## src/rtl/gray_ptr_counter.sv

```systemverilog
// gray_ptr_counter: up/down binary+Gray pointer counter with optional remote Gray pointer receiver
// Optional feature macro: GRAY_PTR_SYNC_EN enables the remote_gray_i synchroniser and converter.
// Ports:
//   clk, reset      clock and synchronous active-high reset
//   en, dir         step enable; dir 0 = increment, 1 = decrement
//   load, load_val  synchronous load of a binary value (beats en)
//   bin_o, gray_o   registered binary pointer and its Gray encoding
//   wrap_o          one-cycle pulse after a step that crossed the wrap point
//   remote_gray_i   Gray pointer from the other clock domain
//   remote_bin_o    synchronised remote pointer in binary (0 without GRAY_PTR_SYNC_EN)
module gray_ptr_counter #(
    parameter int WIDTH       = 4,
    parameter int INIT        = 0,
    parameter int SYNC_STAGES = 2
) (
    input  logic             clk,
    input  logic             reset,
    input  logic             en,
    input  logic             dir,
    input  logic             load,
    input  logic [WIDTH-1:0] load_val,
    output logic [WIDTH-1:0] bin_o,
    output logic [WIDTH-1:0] gray_o,
    output logic             wrap_o,
    input  logic [WIDTH-1:0] remote_gray_i,
    output logic [WIDTH-1:0] remote_bin_o
);
    localparam logic [WIDTH-1:0] ONE      = WIDTH'(1);
    localparam logic [WIDTH-1:0] INIT_BIN = WIDTH'(INIT);
    logic [WIDTH-1:0] bin_q, bin_d, gray_q, gray_d;
    logic             wrap_q, wrap_d;
    // Gray is encoded from the next binary value so both registers change on the same edge.
    always_comb begin
        bin_d  = load ? load_val : en ? (dir ? bin_q - ONE : bin_q + ONE) : bin_q;
        gray_d = bin_d ^ (bin_d >> 1);
        wrap_d = !load && en && (dir ? bin_q == '0 : bin_q == '1);
    end
    always_ff @(posedge clk) begin
        if (reset) begin
            bin_q  <= INIT_BIN;
            gray_q <= INIT_BIN ^ (INIT_BIN >> 1);
            wrap_q <= 1'b0;
        end else begin
            bin_q  <= bin_d;
            gray_q <= gray_d;
            wrap_q <= wrap_d;
        end
    end
    assign bin_o  = bin_q;
    assign gray_o = gray_q;
    assign wrap_o = wrap_q;
`ifdef GRAY_PTR_SYNC_EN
    logic [WIDTH-1:0] sync_q [SYNC_STAGES];
    logic [WIDTH-1:0] rbin_q, rbin_d;
    // Binary bit i is the XOR of all Gray bits at or above i.
    always_comb begin
        rbin_d = '0;
        for (int i = 0; i < WIDTH; i++) rbin_d[i] = ^(sync_q[SYNC_STAGES-1] >> i);
    end
    always_ff @(posedge clk) begin
        if (reset) begin
            for (int i = 0; i < SYNC_STAGES; i++) sync_q[i] <= '0;
            rbin_q <= '0;
        end else begin
            sync_q[0] <= remote_gray_i;
            for (int i = 1; i < SYNC_STAGES; i++) sync_q[i] <= sync_q[i-1];
            rbin_q <= rbin_d;
        end
    end
    assign remote_bin_o = rbin_q;
`else
    logic unused_remote;
    assign unused_remote = ^remote_gray_i;
    assign remote_bin_o  = '0;
`endif
endmodule
```

## config.mk

```make
export PLATFORM = ihp-sg13g2
export DESIGN_NAME = gray_ptr_counter
export DESIGN_NICKNAME = d
export VERILOG_FILES = /design/src/rtl/gray_ptr_counter.sv
export SDC_FILE = /design/constraint.sdc
export NUM_CORES = 1
export LEC_CHECK = 0
export BUFFER_PORTS_ARGS = -buffer_cell sg13g2_buf_1
export CORE_AREA = 22 22 85 88
export DETAILED_ROUTE_END_ITERATION = 12
export DIE_AREA = 0 0 107 110
export HOLD_SLACK_MARGIN = 0.08
export SLEW_MARGIN = 10
export SYNTH_ARGS = -nofsm -noshare
export SYNTH_HDL_FRONTEND = slang
export SYNTH_SLANG_ARGS = --single-unit
```

## constraint.sdc

```tcl
create_clock -name clk -period 2.3 [get_ports clk]
set_clock_uncertainty 0.2 [all_clocks]
set_input_delay 0.23 -clock clk [delete_from_list [all_inputs] [get_ports clk]]
set_output_delay 0.23 -clock clk [all_outputs]
set_load 0.01 [all_outputs]
```

Word level (Yosys, flattened, before mapping)
Index checks and enable logic that the tools add are counted.
{"block": "word_totals", "wordCells": 15, "inputBits": 13, "register_bits": 9, "output_inout_bits": 13}
{"block": "op_classes", "n_bitwise": 1, "muxes": 4, "add_sub_neg": 2, "n_eq_ne": 1, "n_reduce_logical": 4}
{"cell": "two-way mux 4 bit", "count": 3}
{"cell": "adder 4 x 1 -> 4 bit (second input constant)", "count": 1}
{"cell": "== test 4 bit (second input constant)", "count": 1}
{"cell": "zero test 4 bit", "count": 1}
{"cell": "subtractor 4 x 1 -> 4 bit (second input constant)", "count": 1}
{"cell": "bitwise XOR 4 x 3 -> 4 bit", "count": 1}
{"cell": "logical AND 1 bit", "count": 2}
{"cell": "zero test 1 bit", "count": 1}
{"cell": "two-way mux 1 bit", "count": 1}

Logic depth before layout (Yosys ltp)
Gate-level depths: netlist (run 1).
{"block": "logic_depth", "ltp_word": 5, "depth_mapped": 5, "depth_no_buf": 5}

Worst setup path after synthesis (run 1)
Ideal clock, no wire load.
{"block": "synth_timing", "path_type": "register to register", "startpoint": "reg bin_q[2], in the netlist bin_o[2]", "endpoint": "reg gray_q[2], in the netlist gray_o[2]", "synth_period_minus_slack_ps": 1172, "stages_incl_launch_ff": 6, "n_path_buf": 0, "t_arrival_ps": 846, "required_ps": 1974, "setup_time_ps": 126, "path_slack_ps": 1128, "cell_sequence": "dfrbpq_1 -> nor2b_1 -> a22oi_1 -> nand3b_1 -> a221oi_1 -> nor4_2"}
{"block": "synth_between", "elab_chain_cells": 5, "elab_cells_between_ends": 6, "classes_between": "2 x add/sub; 3 x mux; 1 x bitwise"}
{"element": "start: declaration", "line": "30", "text": "logic [WIDTH-1:0] bin_q, bin_d, gray_q, gray_d;"}
{"element": "start signal: assignment", "line": "44", "text": "bin_q <= bin_d;"}
{"element": "adder 4 x 1 -> 4 bit / subtractor 4 x 1 -> 4 bit (equally long branches)", "line": "34", "text": "bin_d = load ? load_val : en ? (dir ? bin_q - ONE : bin_q + ONE) : bin_q;"}
{"element": "two-way mux 4 bit", "line": "34"}
{"element": "two-way mux 4 bit * (2 in series)", "line": "34"}
{"element": "bitwise XOR 4 x 3 -> 4 bit *", "line": "35", "text": "gray_d = bin_d ^ (bin_d >> 1);"}
{"element": "end signal: assignment", "line": "41", "text": "gray_q <= INIT_BIN ^ (INIT_BIN >> 1);"}
{"element": "end signal: assignment", "line": "45", "text": "gray_q <= gray_d;"}
{"element": "end: declaration", "line": "30"}
Mark *: on every way between the ends. The rest lies on a longest branch, timed or not.
A chain may end at the register's enable or synchronous reset.

Worst setup path after layout (run 1)
{"block": "layout_timing", "startpoint": "in load_val[3]", "endpoint": "reg bin_q[3], in the netlist bin_o[3]"}
{"block": "layout_between", "elab_chain_cells": 1}
{"element": "start: declaration", "line": "21", "text": "input logic [WIDTH-1:0] load_val,"}
{"element": "two-way mux 4 bit", "line": "34"}
No other way between the ends.

==> results of run 1 <==
==> flip-flops by register name, summed over array words and instances (netlist names) <==
name / flops
bin_o: 4
wrap_o: 1
gray_o: 3
==> final cells by class <==
type / instances / area share
repair buffers: 20 / 0.141
inverters: 3 / 0.0141
tie cells: 12 / 0.0750
clock buffers: 3 / 0.0234
multi-input cells: 44 / 0.409
flip-flops and latches: 8 / 0.337
==> where the power goes <==
part / total [mW] / internal (mW) / switching [mW]
clock: 0.0564 / 0.0258 / 0.0304
sequential: 0.207 / 0.201 / 0.00530
combinational: 0.0564 / 0.0266 / 0.0298
total: 0.320 / 0.254 / 0.0654
==> how the worst min path moves through the flow <==
stage	endpoint	slack, ns	depth (start not counted)
floorplan	bin_o[3]	0.08	1
global placement	wrap_o	0.13	2
detailed placement	wrap_o	0.13	2
CTS	bin_o[3]	0.11	3
global route	bin_o[2]	0.12	2
finish	bin_o[0]	0.12	2
==> critical path, stage by stage <==
cell	delay, ns
dlygate4sd3_1	0.35
buf_1	0.08
nand2_1	0.05
dlygate4sd3_1	0.38
a21oi_1	0.06
==> routing by layer <==
| layer | vias up | track usage | routed length, um |
|---|---|---|---|
| Metal1 | 256 | - | - |
| Metal2 | 186 | 0.0592 | 964 |
| Metal3 | 2 | 0.0417 | 917 |
| Metal4 | 0 | 0 | 6 |
| Metal5 | - | 0 | 0 |
==> cells by family (layout without fill, tap and decap cells) <==
group / count (synthesis) / in the layout
XOR/XNOR: 5 / 5
AND/OR/NAND/NOR: 28 / 28
other: 2 / 12
multiplexers: 1 / 1
AO/OA/AOI/OAI: 10 / 10
buffers and inverters: 8 / 26
flip-flops: 8 / 8
==> cells in the final DEF, fill, tap and decap left out, types with 4 or more instances in the layout <==
cell      netlist  final
nor2b_1         5      5
tielo           1      4
dfrbpq_1        8      8
nor2_1          5      5
nand2_1         4      4
nand3_1         4      4
buf_1           5     18
tiehi           1      8
==> through the flow <==
step,hold slack (ns),total power [mW],utilization
finish,0.117,0.320,0.287
global route,0.122,0.335,0.287
CTS,0.111,0.322,0.287
detailed placement,0.132,0.264,0.273
global placement,0.127,0.263,0.273
floorplan,0.0827,0.246,-
==> timing repair <==
action | CTS | global route
hold endpoints to repair | 1 | 0
endpoints found under the setup margin | 0 | 0
hold buffers | 2 | 0
resized for setup | 0 | 0
==> run_summary.xml, run 1 <==
<?xml version="1.0" encoding="UTF-8"?>
<metrics>
  <group name="routing">
    <metric name="routedWlPerCell" unit="um">21.0</metric>
    <metric name="viasPerCell" unit="">4.93</metric>
    <metric name="drtIter0Drc" unit="">18</metric>
    <metric name="postRouteAntennaNets" unit="">0</metric>
    <metric name="drt_wl_total" unit="um">1890</metric>
    <metric name="detail_route.first_pass.iterations" unit="">4</metric>
    <metric name="remaining_drc_errors" unit="">0</metric>
    <metric name="routed-via-count" unit="">444</metric>
  </group>
  <group name="timing">
    <metric name="setup_slack_after_layout" unit="ns">0.972</metric>
    <metric name="worst_slew_pin_tran" unit="ns">0.164</metric>
    <metric name="finalMaxSlewViolations" unit="">0</metric>
    <metric name="total_negative_slack_for_setup_checks" unit="ns">0</metric>
    <metric name="finalSetupViolCount" unit="">0</metric>
    <metric name="timing.max_slew.rel_slack" unit="">0.935</metric>
    <metric name="rsz_0062_raised_after_global_routing" unit="">no</metric>
    <metric name="max_freq" unit="GHz">0.753</metric>
    <metric name="drv_fanout" unit="">0</metric>
    <metric name="fin_crit" unit="ns">1.33</metric>
    <metric name="final_hold_viol_count" unit="">0</metric>
    <metric name="period_share" unit="">0.578</metric>
  </group>
  <group name="synthesis">
    <metric name="ys_seq_area_frac" unit="">0.419</metric>
    <metric name="ys_ff_latch" unit="">8</metric>
    <metric name="ys.flop_type" unit="">dfrbpq_1</metric>
    <metric name="combinational_family_with_the_most_area_after_synthesis" unit="">simple AND/OR/NAND/NOR gates</metric>
    <metric name="yosysTopAreaCellShare" unit="">0.419</metric>
    <metric name="yosysTopAreaCell" unit="">dfrbpq_1</metric>
    <metric name="syn_inst" unit="">62</metric>
    <metric name="synth.top_cells.by_area" unit="">dfrbpq_1, nor2b_1, xor2_1, buf_1, nand3_1</metric>
    <metric name="synth_simple_gate_area_share" unit="">0.291</metric>
    <metric name="synthesis.area" unit="um2">934</metric>
    <metric name="synth-compound-area-share" unit="">0.120</metric>
    <metric name="synth-xor-area-share" unit="">0.0777</metric>
    <metric name="muxShareOfSynthArea" unit="">0.0194</metric>
    <metric name="synth.yosys.warnings" unit="">1</metric>
    <metric name="synth.most_common_cell" unit="">dfrbpq_1</metric>
    <metric name="netlist_top_cells_count" unit="">dfrbpq_1, buf_1, nor2_1, nor2b_1</metric>
    <metric name="syn_avg_cell_area" unit="um2">15.1</metric>
    <metric name="yosys.cell_types.count" unit="">27</metric>
  </group>
  <group name="setup_path">
    <metric name="reg2regPathDepth" unit="">5</metric>
    <metric name="critical_path_class" unit="">input port to register</metric>
    <metric name="setup.worst_path.end" unit="">bin_o[3]</metric>
    <metric name="critical_path.reg2reg.endpoint" unit="">gray_o[2]</metric>
    <metric name="cp_data_required_time" unit="ns">2.13</metric>
    <metric name="endpoint_type_of_the_worst_setup_path" unit="">register</metric>
    <metric name="reg2reg_slack" unit="ns">1.00</metric>
    <metric name="cp_data_arrival_time" unit="ns">1.16</metric>
    <metric name="crit-reg2reg-launch" unit="">bin_o[2]</metric>
    <metric name="worstSetupStartpointType" unit="">input port</metric>
    <metric name="crit_path_start" unit="">load_val[3]</metric>
    <metric name="crit_fanout" unit="">2</metric>
  </group>
  <group name="flow_run">
    <metric name="cap_viol_max_count" unit="">0</metric>
  </group>
  <group name="worst_hold_path">
    <metric name="worst_hold_launch" unit="">reset</metric>
    <metric name="hold_path.class" unit="">input port to register</metric>
  </group>
  <group name="power_and_ir_drop">
    <metric name="power-per-cell-area" unit="mW/mm2">275</metric>
    <metric name="max-vdd-ir-drop" unit="mV">1.84</metric>
    <metric name="p_leak" unit="nW">181</metric>
  </group>
  <group name="cts">
    <metric name="clock_latency" unit="ns">0.15</metric>
    <metric name="cts.htree.levels" unit="">1</metric>
    <metric name="post-cts-setup-buffer-count" unit="">0</metric>
    <metric name="clock_tree_from_tritoncts" unit="">done</metric>
    <metric name="clock_sink_count" unit="">8</metric>
    <metric name="buffer_depth_of_the_longest_clock_path" unit="">2</metric>
    <metric name="clock_pin_slew_on_the_worst_setup_and_hold_paths" unit="ns">0.05</metric>
    <metric name="cts_inserted_buffers" unit="">3</metric>
    <metric name="buffer_cell_driving_the_clock_tree_root" unit="">buf_2</metric>
  </group>
  <group name="placed_design">
    <metric name="gp_congestion" unit="">0.497</metric>
    <metric name="place.detailed.instances" unit="">85</metric>
    <metric name="io_buffer_count" unit="">17</metric>
    <metric name="dp_slack" unit="ns">0.923</metric>
    <metric name="dp.final_hpwl" unit="um">1560</metric>
    <metric name="place_area" unit="mm2">0.00110</metric>
  </group>
  <group name="die">
    <metric name="fp.dieArea" unit="mm2">0.0118</metric>
    <metric name="die_width" unit="um">107</metric>
    <metric name="floorplan.tapcells" unit="">0</metric>
    <metric name="core_area" unit="mm2">0.00404</metric>
    <metric name="io-pin-count" unit="">26</metric>
    <metric name="row_count" unit="">17</metric>
    <metric name="die_height" unit="um">110</metric>
    <metric name="initial_utilization" unit="">0.231</metric>
  </group>
  <group name="global_route">
    <metric name="grt_pass1_vias" unit="">471</metric>
    <metric name="globalRoute.totalOverflow" unit="">0</metric>
    <metric name="gr-usage-all-layers" unit="">0.0248</metric>
    <metric name="antenna_found_initial" unit="">0</metric>
    <metric name="grt_start_max_net_pins" unit="">9</metric>
    <metric name="grt_pass1_wl" unit="um">3100</metric>
  </group>
  <group name="layout">
    <metric name="syn2layout_area_growth" unit="%">24.3</metric>
    <metric name="final-instance-count-excl-fill" unit="">90</metric>
    <metric name="combined_area_of_the_multi_input_logic_cells" unit="um2">475</metric>
    <metric name="total_inserted_antenna_cells" unit="">0</metric>
    <metric name="drive_above_1_share" unit="">0.100</metric>
    <metric name="fillers" unit="">289</metric>
    <metric name="final_net_count" unit="">105</metric>
    <metric name="area.sequential" unit="um2">392</metric>
    <metric name="finish.instance_area" unit="mm2">0.00116</metric>
  </group>
  <group name="status">
    <metric name="run_status" unit="">completed</metric>
  </group>
</metrics>
No activity file was read; power rests on OpenSTA's default activity.
==> run 2: changes to the inputs <==
Settings changed: ABC_AREA set to 1.
Clock period 2.3 ns to 1.1 ns, I/O delays scaled along.
==> run 2 against run 1 <==
The run now ends with setup timing unresolved. Total power grew 120%. Sequential share of layout area shrank 4.1 points. Die area is the same.
==> run_summary.xml, run 2 <==
<?xml version="1.0" encoding="UTF-8"?>
<metrics>
  <group name="worst_hold_path">
    <metric name="min_delay_path_depth" unit="">4</metric>
    <metric name="worst_hold_launch" unit="">load</metric>
    <metric name="worstHoldEndpoint" unit="">wrap_o</metric>
    <metric name="hold_path.class" unit="">input port to register</metric>
  </group>
  <group name="layout">
    <metric name="largest_register_ff_count" unit="">4</metric>
    <metric name="drive_above_1_share" unit="">0.216</metric>
    <metric name="final-instance-count-excl-fill" unit="">116</metric>
    <metric name="finalCoreUtilization" unit="">0.332</metric>
    <metric name="most_common_cell_after_layout_fill_and_taps_aside" unit="">buf_1</metric>
    <metric name="combined_area_of_the_multi_input_logic_cells" unit="um2">464</metric>
    <metric name="final_net_count" unit="">131</metric>
    <metric name="finish.instance_area" unit="mm2">0.00134</metric>
    <metric name="syn2layout_area_growth" unit="%">39.7</metric>
    <metric name="fillers" unit="">283</metric>
    <metric name="area.sequential" unit="um2">397</metric>
    <metric name="layout.cells.most_common_list" unit="">buf_1, nand2_1, inv_1, nand2_2, tiehi</metric>
    <metric name="total_inserted_antenna_cells" unit="">0</metric>
  </group>
  <group name="timing">
    <metric name="finalMaxSlewViolations" unit="">0</metric>
    <metric name="fin_crit" unit="ns">1.12</metric>
    <metric name="drv_fanout" unit="">0</metric>
    <metric name="rsz_0062_raised_after_global_routing" unit="">yes</metric>
    <metric name="whs" unit="ns">0.0857</metric>
    <metric name="period_share" unit="">1.02</metric>
    <metric name="max_freq" unit="GHz">0.894</metric>
    <metric name="total_negative_slack_for_setup_checks" unit="ns">-0.0353</metric>
    <metric name="final_hold_viol_count" unit="">0</metric>
    <metric name="setup_slack_after_layout" unit="ns">-0.0187</metric>
    <metric name="finalSetupViolCount" unit="">2</metric>
    <metric name="timing.max_slew.rel_slack" unit="">0.940</metric>
    <metric name="worst_slew_pin_tran" unit="ns">0.152</metric>
  </group>
  <group name="synthesis">
    <metric name="synth.top_cells.by_area" unit="">dfrbpq_1, nand2_1, nand2_2, nor2_2, nand3_1</metric>
    <metric name="synth.most_common_cell" unit="">nand2_1</metric>
    <metric name="ys.flop_type" unit="">dfrbpq_1</metric>
    <metric name="yosysTopAreaCellShare" unit="">0.408</metric>
    <metric name="synth.yosys.warnings" unit="">1</metric>
    <metric name="yosys.cell_types.count" unit="">17</metric>
    <metric name="syn_inst" unit="">76</metric>
    <metric name="ys_seq_area_frac" unit="">0.408</metric>
    <metric name="yosysTopAreaCell" unit="">dfrbpq_1</metric>
    <metric name="synthesis.area" unit="um2">960</metric>
    <metric name="syn_avg_cell_area" unit="um2">12.6</metric>
    <metric name="ys_ff_latch" unit="">8</metric>
    <metric name="netlist_top_cells_count" unit="">nand2_1, inv_1, dfrbpq_1</metric>
  </group>
  <group name="setup_path">
    <metric name="cp_data_arrival_time" unit="ns">0.95</metric>
    <metric name="critical_path.reg2reg.endpoint" unit="">gray_o[1]</metric>
    <metric name="critical_path_class" unit="">register to register</metric>
    <metric name="crit_fanout" unit="">5</metric>
    <metric name="crit-reg2reg-launch" unit="">bin_o[1]</metric>
    <metric name="cp_data_required_time" unit="ns">0.93</metric>
    <metric name="reg2reg_slack" unit="ns">-0.02</metric>
    <metric name="worstSetupStartpointType" unit="">register</metric>
    <metric name="endpoint_type_of_the_worst_setup_path" unit="">register</metric>
    <metric name="reg2regPathDepth" unit="">9</metric>
  </group>
  <group name="die">
    <metric name="core_area" unit="mm2">0.00404</metric>
    <metric name="fp.dieArea" unit="mm2">0.0118</metric>
    <metric name="floorplan.tapcells" unit="">0</metric>
    <metric name="initial_utilization" unit="">0.238</metric>
    <metric name="die_height" unit="um">110</metric>
    <metric name="io-pin-count" unit="">26</metric>
    <metric name="die_width" unit="um">107</metric>
    <metric name="row_count" unit="">17</metric>
  </group>
  <group name="global_route">
    <metric name="globalRoute.totalOverflow" unit="">0</metric>
    <metric name="grt_pass1_wl" unit="um">3060</metric>
    <metric name="antenna_found_initial" unit="">0</metric>
    <metric name="gr-usage-all-layers" unit="">0.0244</metric>
    <metric name="grt_pass1_vias" unit="">531</metric>
    <metric name="grt_start_max_net_pins" unit="">9</metric>
  </group>
  <group name="routing">
    <metric name="viasPerCell" unit="">4.41</metric>
    <metric name="postRouteAntennaNets" unit="">0</metric>
    <metric name="remaining_drc_errors" unit="">0</metric>
    <metric name="routed-via-count" unit="">511</metric>
    <metric name="drtIter0Drc" unit="">24</metric>
    <metric name="drt_wl_total" unit="um">2020</metric>
    <metric name="detail_route.first_pass.iterations" unit="">4</metric>
    <metric name="routedWlPerCell" unit="um">17.4</metric>
  </group>
  <group name="power_and_ir_drop">
    <metric name="post_layout_power" unit="mW">0.689</metric>
    <metric name="max-vdd-ir-drop" unit="mV">5.00</metric>
    <metric name="p_leak" unit="nW">173</metric>
    <metric name="power-per-cell-area" unit="mW/mm2">514</metric>
  </group>
  <group name="cts">
    <metric name="buffer_depth_of_the_longest_clock_path" unit="">2</metric>
    <metric name="clock_pin_slew_on_the_worst_setup_and_hold_paths" unit="ns">0.05</metric>
    <metric name="clock_latency" unit="ns">0.15</metric>
    <metric name="cts_inserted_buffers" unit="">3</metric>
    <metric name="cts.htree.levels" unit="">1</metric>
    <metric name="clock_tree_from_tritoncts" unit="">done</metric>
    <metric name="buffer_cell_driving_the_clock_tree_root" unit="">buf_2</metric>
    <metric name="clock_sink_count" unit="">8</metric>
  </group>
  <group name="flow_run">
    <metric name="cap_viol_max_count" unit="">0</metric>
  </group>
  <group name="placed_design">
    <metric name="dp_slack" unit="ns">-0.0613</metric>
    <metric name="dp.final_hpwl" unit="um">1590</metric>
    <metric name="io_buffer_count" unit="">17</metric>
    <metric name="place_area" unit="mm2">0.00116</metric>
    <metric name="place.detailed.instances" unit="">103</metric>
    <metric name="gp_congestion" unit="">0.473</metric>
  </group>
  <group name="status">
    <metric name="run_status" unit="">finished, violations left</metric>
    <metric name="failed_checks" unit="">setup timing</metric>
  </group>
</metrics>
run 2: cell count changes after synthesis, moves of 2 or more:
cell	change
a22oi_1	-2
a21oi_1	+3
inv_1	+6
a21o_1	-2
nand2b_1	+3
nor2_2	+4
xor2_1	-2
nand2_2	+6
nand3_1	+2
inv_2	+2
nand2_1	+9
nor2b_1	-5
nand3b_1	-2
run 2: final cells by class:
cell class,count,share of cell area
clock buffer,3,0.0203
multi-input combinational,50,0.346
sequential,8,0.296
inverter,11,0.0487
tie,12,0.0650
timing repair buffer,32,0.223
run 2: how the worst max path moves through the flow:
stage                        start        end  slack (ns)  cells after the start
final                     bin_o[1]  gray_o[1]       -0.02                      9
after global routing      bin_o[1]  gray_o[0]       -0.09                      8
after global placement         dir  gray_o[2]       -0.03                     11
after floorplan           bin_o[0]  gray_o[2]        0.02                     10
after detailed placement       dir  gray_o[2]       -0.06                     11
after CTS                 bin_o[1]  gray_o[0]       -0.02                      8
run 2: kinds of logic after synthesis:
kind of cell	Yosys count	share of synthesized area
other cells	2	0.0151
simple gates	40	0.367
flops	8	0.408
buf+inv	16	0.104
xor+xnor	2	0.0302
compound gates	8	0.0756
run 2: critical path, cell delays in order, from the launching register on:
cell and delay, ns:
dfrbpq_2 0.21, nor2_2 0.07, inv_2 0.05, nand3_1 0.05, nand2_2 0.04, o21ai_1 0.12, nand2_2 0.10, buf_1 0.08
nand3_1 0.04, nand2_1 0.05
run 2: routing by layer:
metal	GRT usage	vias to the layer above	wire, um
Metal1	-	304	-
Metal4	0	0	0
Metal3	0.0338	0	825
Metal5	0	-	0
Metal2	0.0674	207	1200
run 2: what timing repair did:
item,in CTS,in global routing
endpoints found under the setup margin,3,4
pin swaps,0,4
hold buffers,3,4
gates resized for setup,3,5
hold endpoints to repair,8,5
setup buffers,1,2
run 2: where the power goes:
group | internal [mW] | total [mW] | switching [mW]
clock network | 0.0538 | 0.113 | 0.0594
registers | 0.424 | 0.435 | 0.0103
logic | 0.0637 | 0.141 | 0.0769
total | 0.542 | 0.689 | 0.147
==> run 3: changes to the inputs <==
Settings changed: MAX_ROUTING_LAYER set to Metal4, SKIP_LAST_GASP set to 1.
==> run 3 against run 2 <==
The run still ends with setup timing unresolved. Routed wire length fell by 0.84%. Core utilization fell by 0.090 points. Worst hold slack improved by 0.0030 ns. Clock-buffer cell count did not move. First-iteration DRC count rose by 4.2%. Total power barely moved. Critical path depth did not move. Die area did not move. Maximum frequency barely moved. Sequential power barely moved.
==> run_summary.xml, run 3 (synthesized netlist as in run 2, its figures left out) <==
<?xml version="1.0" encoding="UTF-8"?>
<metrics>
  <group name="routing">
    <metric name="detail_route.first_pass.iterations" unit="">3</metric>
    <metric name="drtIter0Drc" unit="">25</metric>
    <metric name="wl_metal3" unit="um">833</metric>
    <metric name="postRouteAntennaNets" unit="">0</metric>
    <metric name="routed-via-count" unit="">506</metric>
    <metric name="viasPerCell" unit="">4.36</metric>
    <metric name="wl_metal2" unit="um">1170</metric>
    <metric name="remaining_drc_errors" unit="">0</metric>
    <metric name="metal4_wirelength" unit="um">0</metric>
    <metric name="routedWlPerCell" unit="um">17.3</metric>
    <metric name="drt_wl_total" unit="um">2010</metric>
  </group>
  <group name="worst_hold_path">
    <metric name="min_delay_path_depth" unit="">4</metric>
    <metric name="worst_hold_launch" unit="">load</metric>
    <metric name="worstHoldEndpoint" unit="">wrap_o</metric>
    <metric name="hold_path.class" unit="">input port to register</metric>
  </group>
  <group name="die">
    <metric name="die_height" unit="um">110</metric>
    <metric name="floorplan.tapcells" unit="">0</metric>
    <metric name="fp.dieArea" unit="mm2">0.0118</metric>
    <metric name="row_count" unit="">17</metric>
    <metric name="die_width" unit="um">107</metric>
    <metric name="core_area" unit="mm2">0.00404</metric>
    <metric name="io-pin-count" unit="">26</metric>
    <metric name="initial_utilization" unit="">0.238</metric>
  </group>
  <group name="timing">
    <metric name="max_freq" unit="GHz">0.894</metric>
    <metric name="timing.max_slew.rel_slack" unit="">0.939</metric>
    <metric name="period_share" unit="">1.02</metric>
    <metric name="finalSetupViolCount" unit="">2</metric>
    <metric name="fin_crit" unit="ns">1.12</metric>
    <metric name="drv_fanout" unit="">0</metric>
    <metric name="worst_slew_pin_tran" unit="ns">0.152</metric>
    <metric name="total_negative_slack_for_setup_checks" unit="ns">-0.0368</metric>
    <metric name="rsz_0062_raised_after_global_routing" unit="">yes</metric>
    <metric name="finalMaxSlewViolations" unit="">0</metric>
    <metric name="final_hold_viol_count" unit="">0</metric>
    <metric name="whs" unit="ns">0.0886</metric>
    <metric name="setup_slack_after_layout" unit="ns">-0.0185</metric>
  </group>
  <group name="setup_path">
    <metric name="worstSetupStartpointType" unit="">register</metric>
    <metric name="worst_path_largest_cell_delay" unit="ns">0.21</metric>
    <metric name="worstPathCellList" unit="">nor2_2, inv_2, nand3_1, nand2_2, o21ai_1, nand2_2, buf_1, nand3_1, nand2_1</metric>
    <metric name="crit_path_slowest_cell" unit="">dfrbpq_2</metric>
    <metric name="crit_path_buf_inv_count" unit="">2</metric>
    <metric name="critical_path.reg2reg.endpoint" unit="">gray_o[1]</metric>
    <metric name="critical_path_class" unit="">register to register</metric>
    <metric name="crit-reg2reg-launch" unit="">bin_o[1]</metric>
    <metric name="cp_data_arrival_time" unit="ns">0.95</metric>
    <metric name="reg2regPathDepth" unit="">9</metric>
    <metric name="endpoint_type_of_the_worst_setup_path" unit="">register</metric>
    <metric name="critPathTopFamily" unit="">simple AND/OR/NAND/NOR gates</metric>
    <metric name="crit_fanout" unit="">5</metric>
    <metric name="reg2reg_slack" unit="ns">-0.02</metric>
    <metric name="cp_data_required_time" unit="ns">0.94</metric>
  </group>
  <group name="global_route">
    <metric name="grt_start_max_net_pins" unit="">9</metric>
    <metric name="gr-usage-all-layers" unit="">0.0337</metric>
    <metric name="globalRoute.totalOverflow" unit="">0</metric>
    <metric name="grt_pass1_wl" unit="um">3070</metric>
    <metric name="grt_pass1_vias" unit="">532</metric>
    <metric name="antenna_found_initial" unit="">0</metric>
  </group>
  <group name="layout">
    <metric name="total_inserted_antenna_cells" unit="">0</metric>
    <metric name="syn2layout_area_growth" unit="%">39.3</metric>
    <metric name="finish.instance_area" unit="mm2">0.00134</metric>
    <metric name="layout.cells.most_common_list" unit="">buf_1, nand2_1, inv_1, tiehi</metric>
    <metric name="drive_above_1_share" unit="">0.207</metric>
    <metric name="final_net_count" unit="">131</metric>
    <metric name="most_common_cell_after_layout_fill_and_taps_aside" unit="">buf_1</metric>
    <metric name="largest_register_ff_count" unit="">4</metric>
  </group>
  <group name="power_and_ir_drop">
    <metric name="max-vdd-ir-drop" unit="mV">5.02</metric>
    <metric name="power-per-cell-area" unit="mW/mm2">515</metric>
    <metric name="post_layout_power" unit="mW">0.689</metric>
    <metric name="p_leak" unit="nW">173</metric>
  </group>
  <group name="flow_run">
    <metric name="cap_viol_max_count" unit="">0</metric>
  </group>
  <group name="cts">
    <metric name="cts.htree.levels" unit="">1</metric>
    <metric name="clock_latency" unit="ns">0.15</metric>
    <metric name="clock_tree_from_tritoncts" unit="">done</metric>
    <metric name="buffer_cell_driving_the_clock_tree_root" unit="">buf_2</metric>
    <metric name="clock_pin_slew_on_the_worst_setup_and_hold_paths" unit="ns">0.05</metric>
    <metric name="buffer_depth_of_the_longest_clock_path" unit="">2</metric>
    <metric name="clock_sink_count" unit="">8</metric>
    <metric name="cts_inserted_buffers" unit="">3</metric>
  </group>
  <group name="status">
    <metric name="run_status" unit="">finished, violations left</metric>
    <metric name="failed_checks" unit="">setup timing</metric>
  </group>
  <group name="placed_design">
    <metric name="dp_slack" unit="ns">-0.0613</metric>
    <metric name="dp.final_hpwl" unit="um">1590</metric>
    <metric name="place_area" unit="mm2">0.00116</metric>
    <metric name="io_buffer_count" unit="">17</metric>
    <metric name="gp_congestion" unit="">0.580</metric>
  </group>
</metrics>
==> run 3: cell count changes in the layout (fill, tap and decap cells not counted) <==
cell / previous run / this run
nand2_1: 11 / 12
nand2_2: 8 / 7
==> run 3: timing repair <==
item                       4_1_cts  5_1_grt
pin swaps                        0        2
gates cloned                     0        0
setup endpoints to repair        3        4
hold buffers                     3        4
hold endpoints to repair         8        5
setup buffers                    1        2
resized for setup                3        4
==> run 3: worst max path at each step <==
stage | start | to | cells past startpoint
finish | bin_o[1] | gray_o[1] | 9
global route | bin_o[1] | gray_o[0] | 8
CTS | bin_o[1] | gray_o[0] | 8
detailed placement | dir | gray_o[2] | 11
global placement | dir | gray_o[2] | 11
floorplan | bin_o[0] | gray_o[2] | 10
==> run 3: metrics by stage <==
step,std cells,util
final,116,0.331
after global placement,103,0.286
after floorplan,86,-
after global routing,116,0.331
after detailed placement,103,0.286
after CTS,110,0.309
==> run 3: cell type report <==
type	instances	area (um2)
timing repair buffer	32	299
fill	282	2700
tie	12	87.1
multi-input combinational	50	461
inverter	11	65.3
clock buffer	3	27.2
sequential	8	397
==> run 3: per-layer routing <==
metal,global-route usage,share of wire
Metal4,0,0
Metal2,0.0674,0.58
Metal5,-,0
Metal3,0.0338,0.42
==> run 3: worst register-to-register path: stages (launching register included) <==
cell and delay, ns:
dfrbpq_2 0.21, nor2_2 0.07, inv_2 0.05, nand3_1 0.05
nand2_2 0.04, o21ai_1 0.12, nand2_2 0.10, buf_1 0.08
nand3_1 0.04, nand2_1 0.05
==> run 3: power by group <==
group / switching, mW / internal (mW) / total, mW
combinational: 0.0763 / 0.0632 / 0.140
clock: 0.0603 / 0.0539 / 0.114
sequential: 0.0103 / 0.424 / 0.435
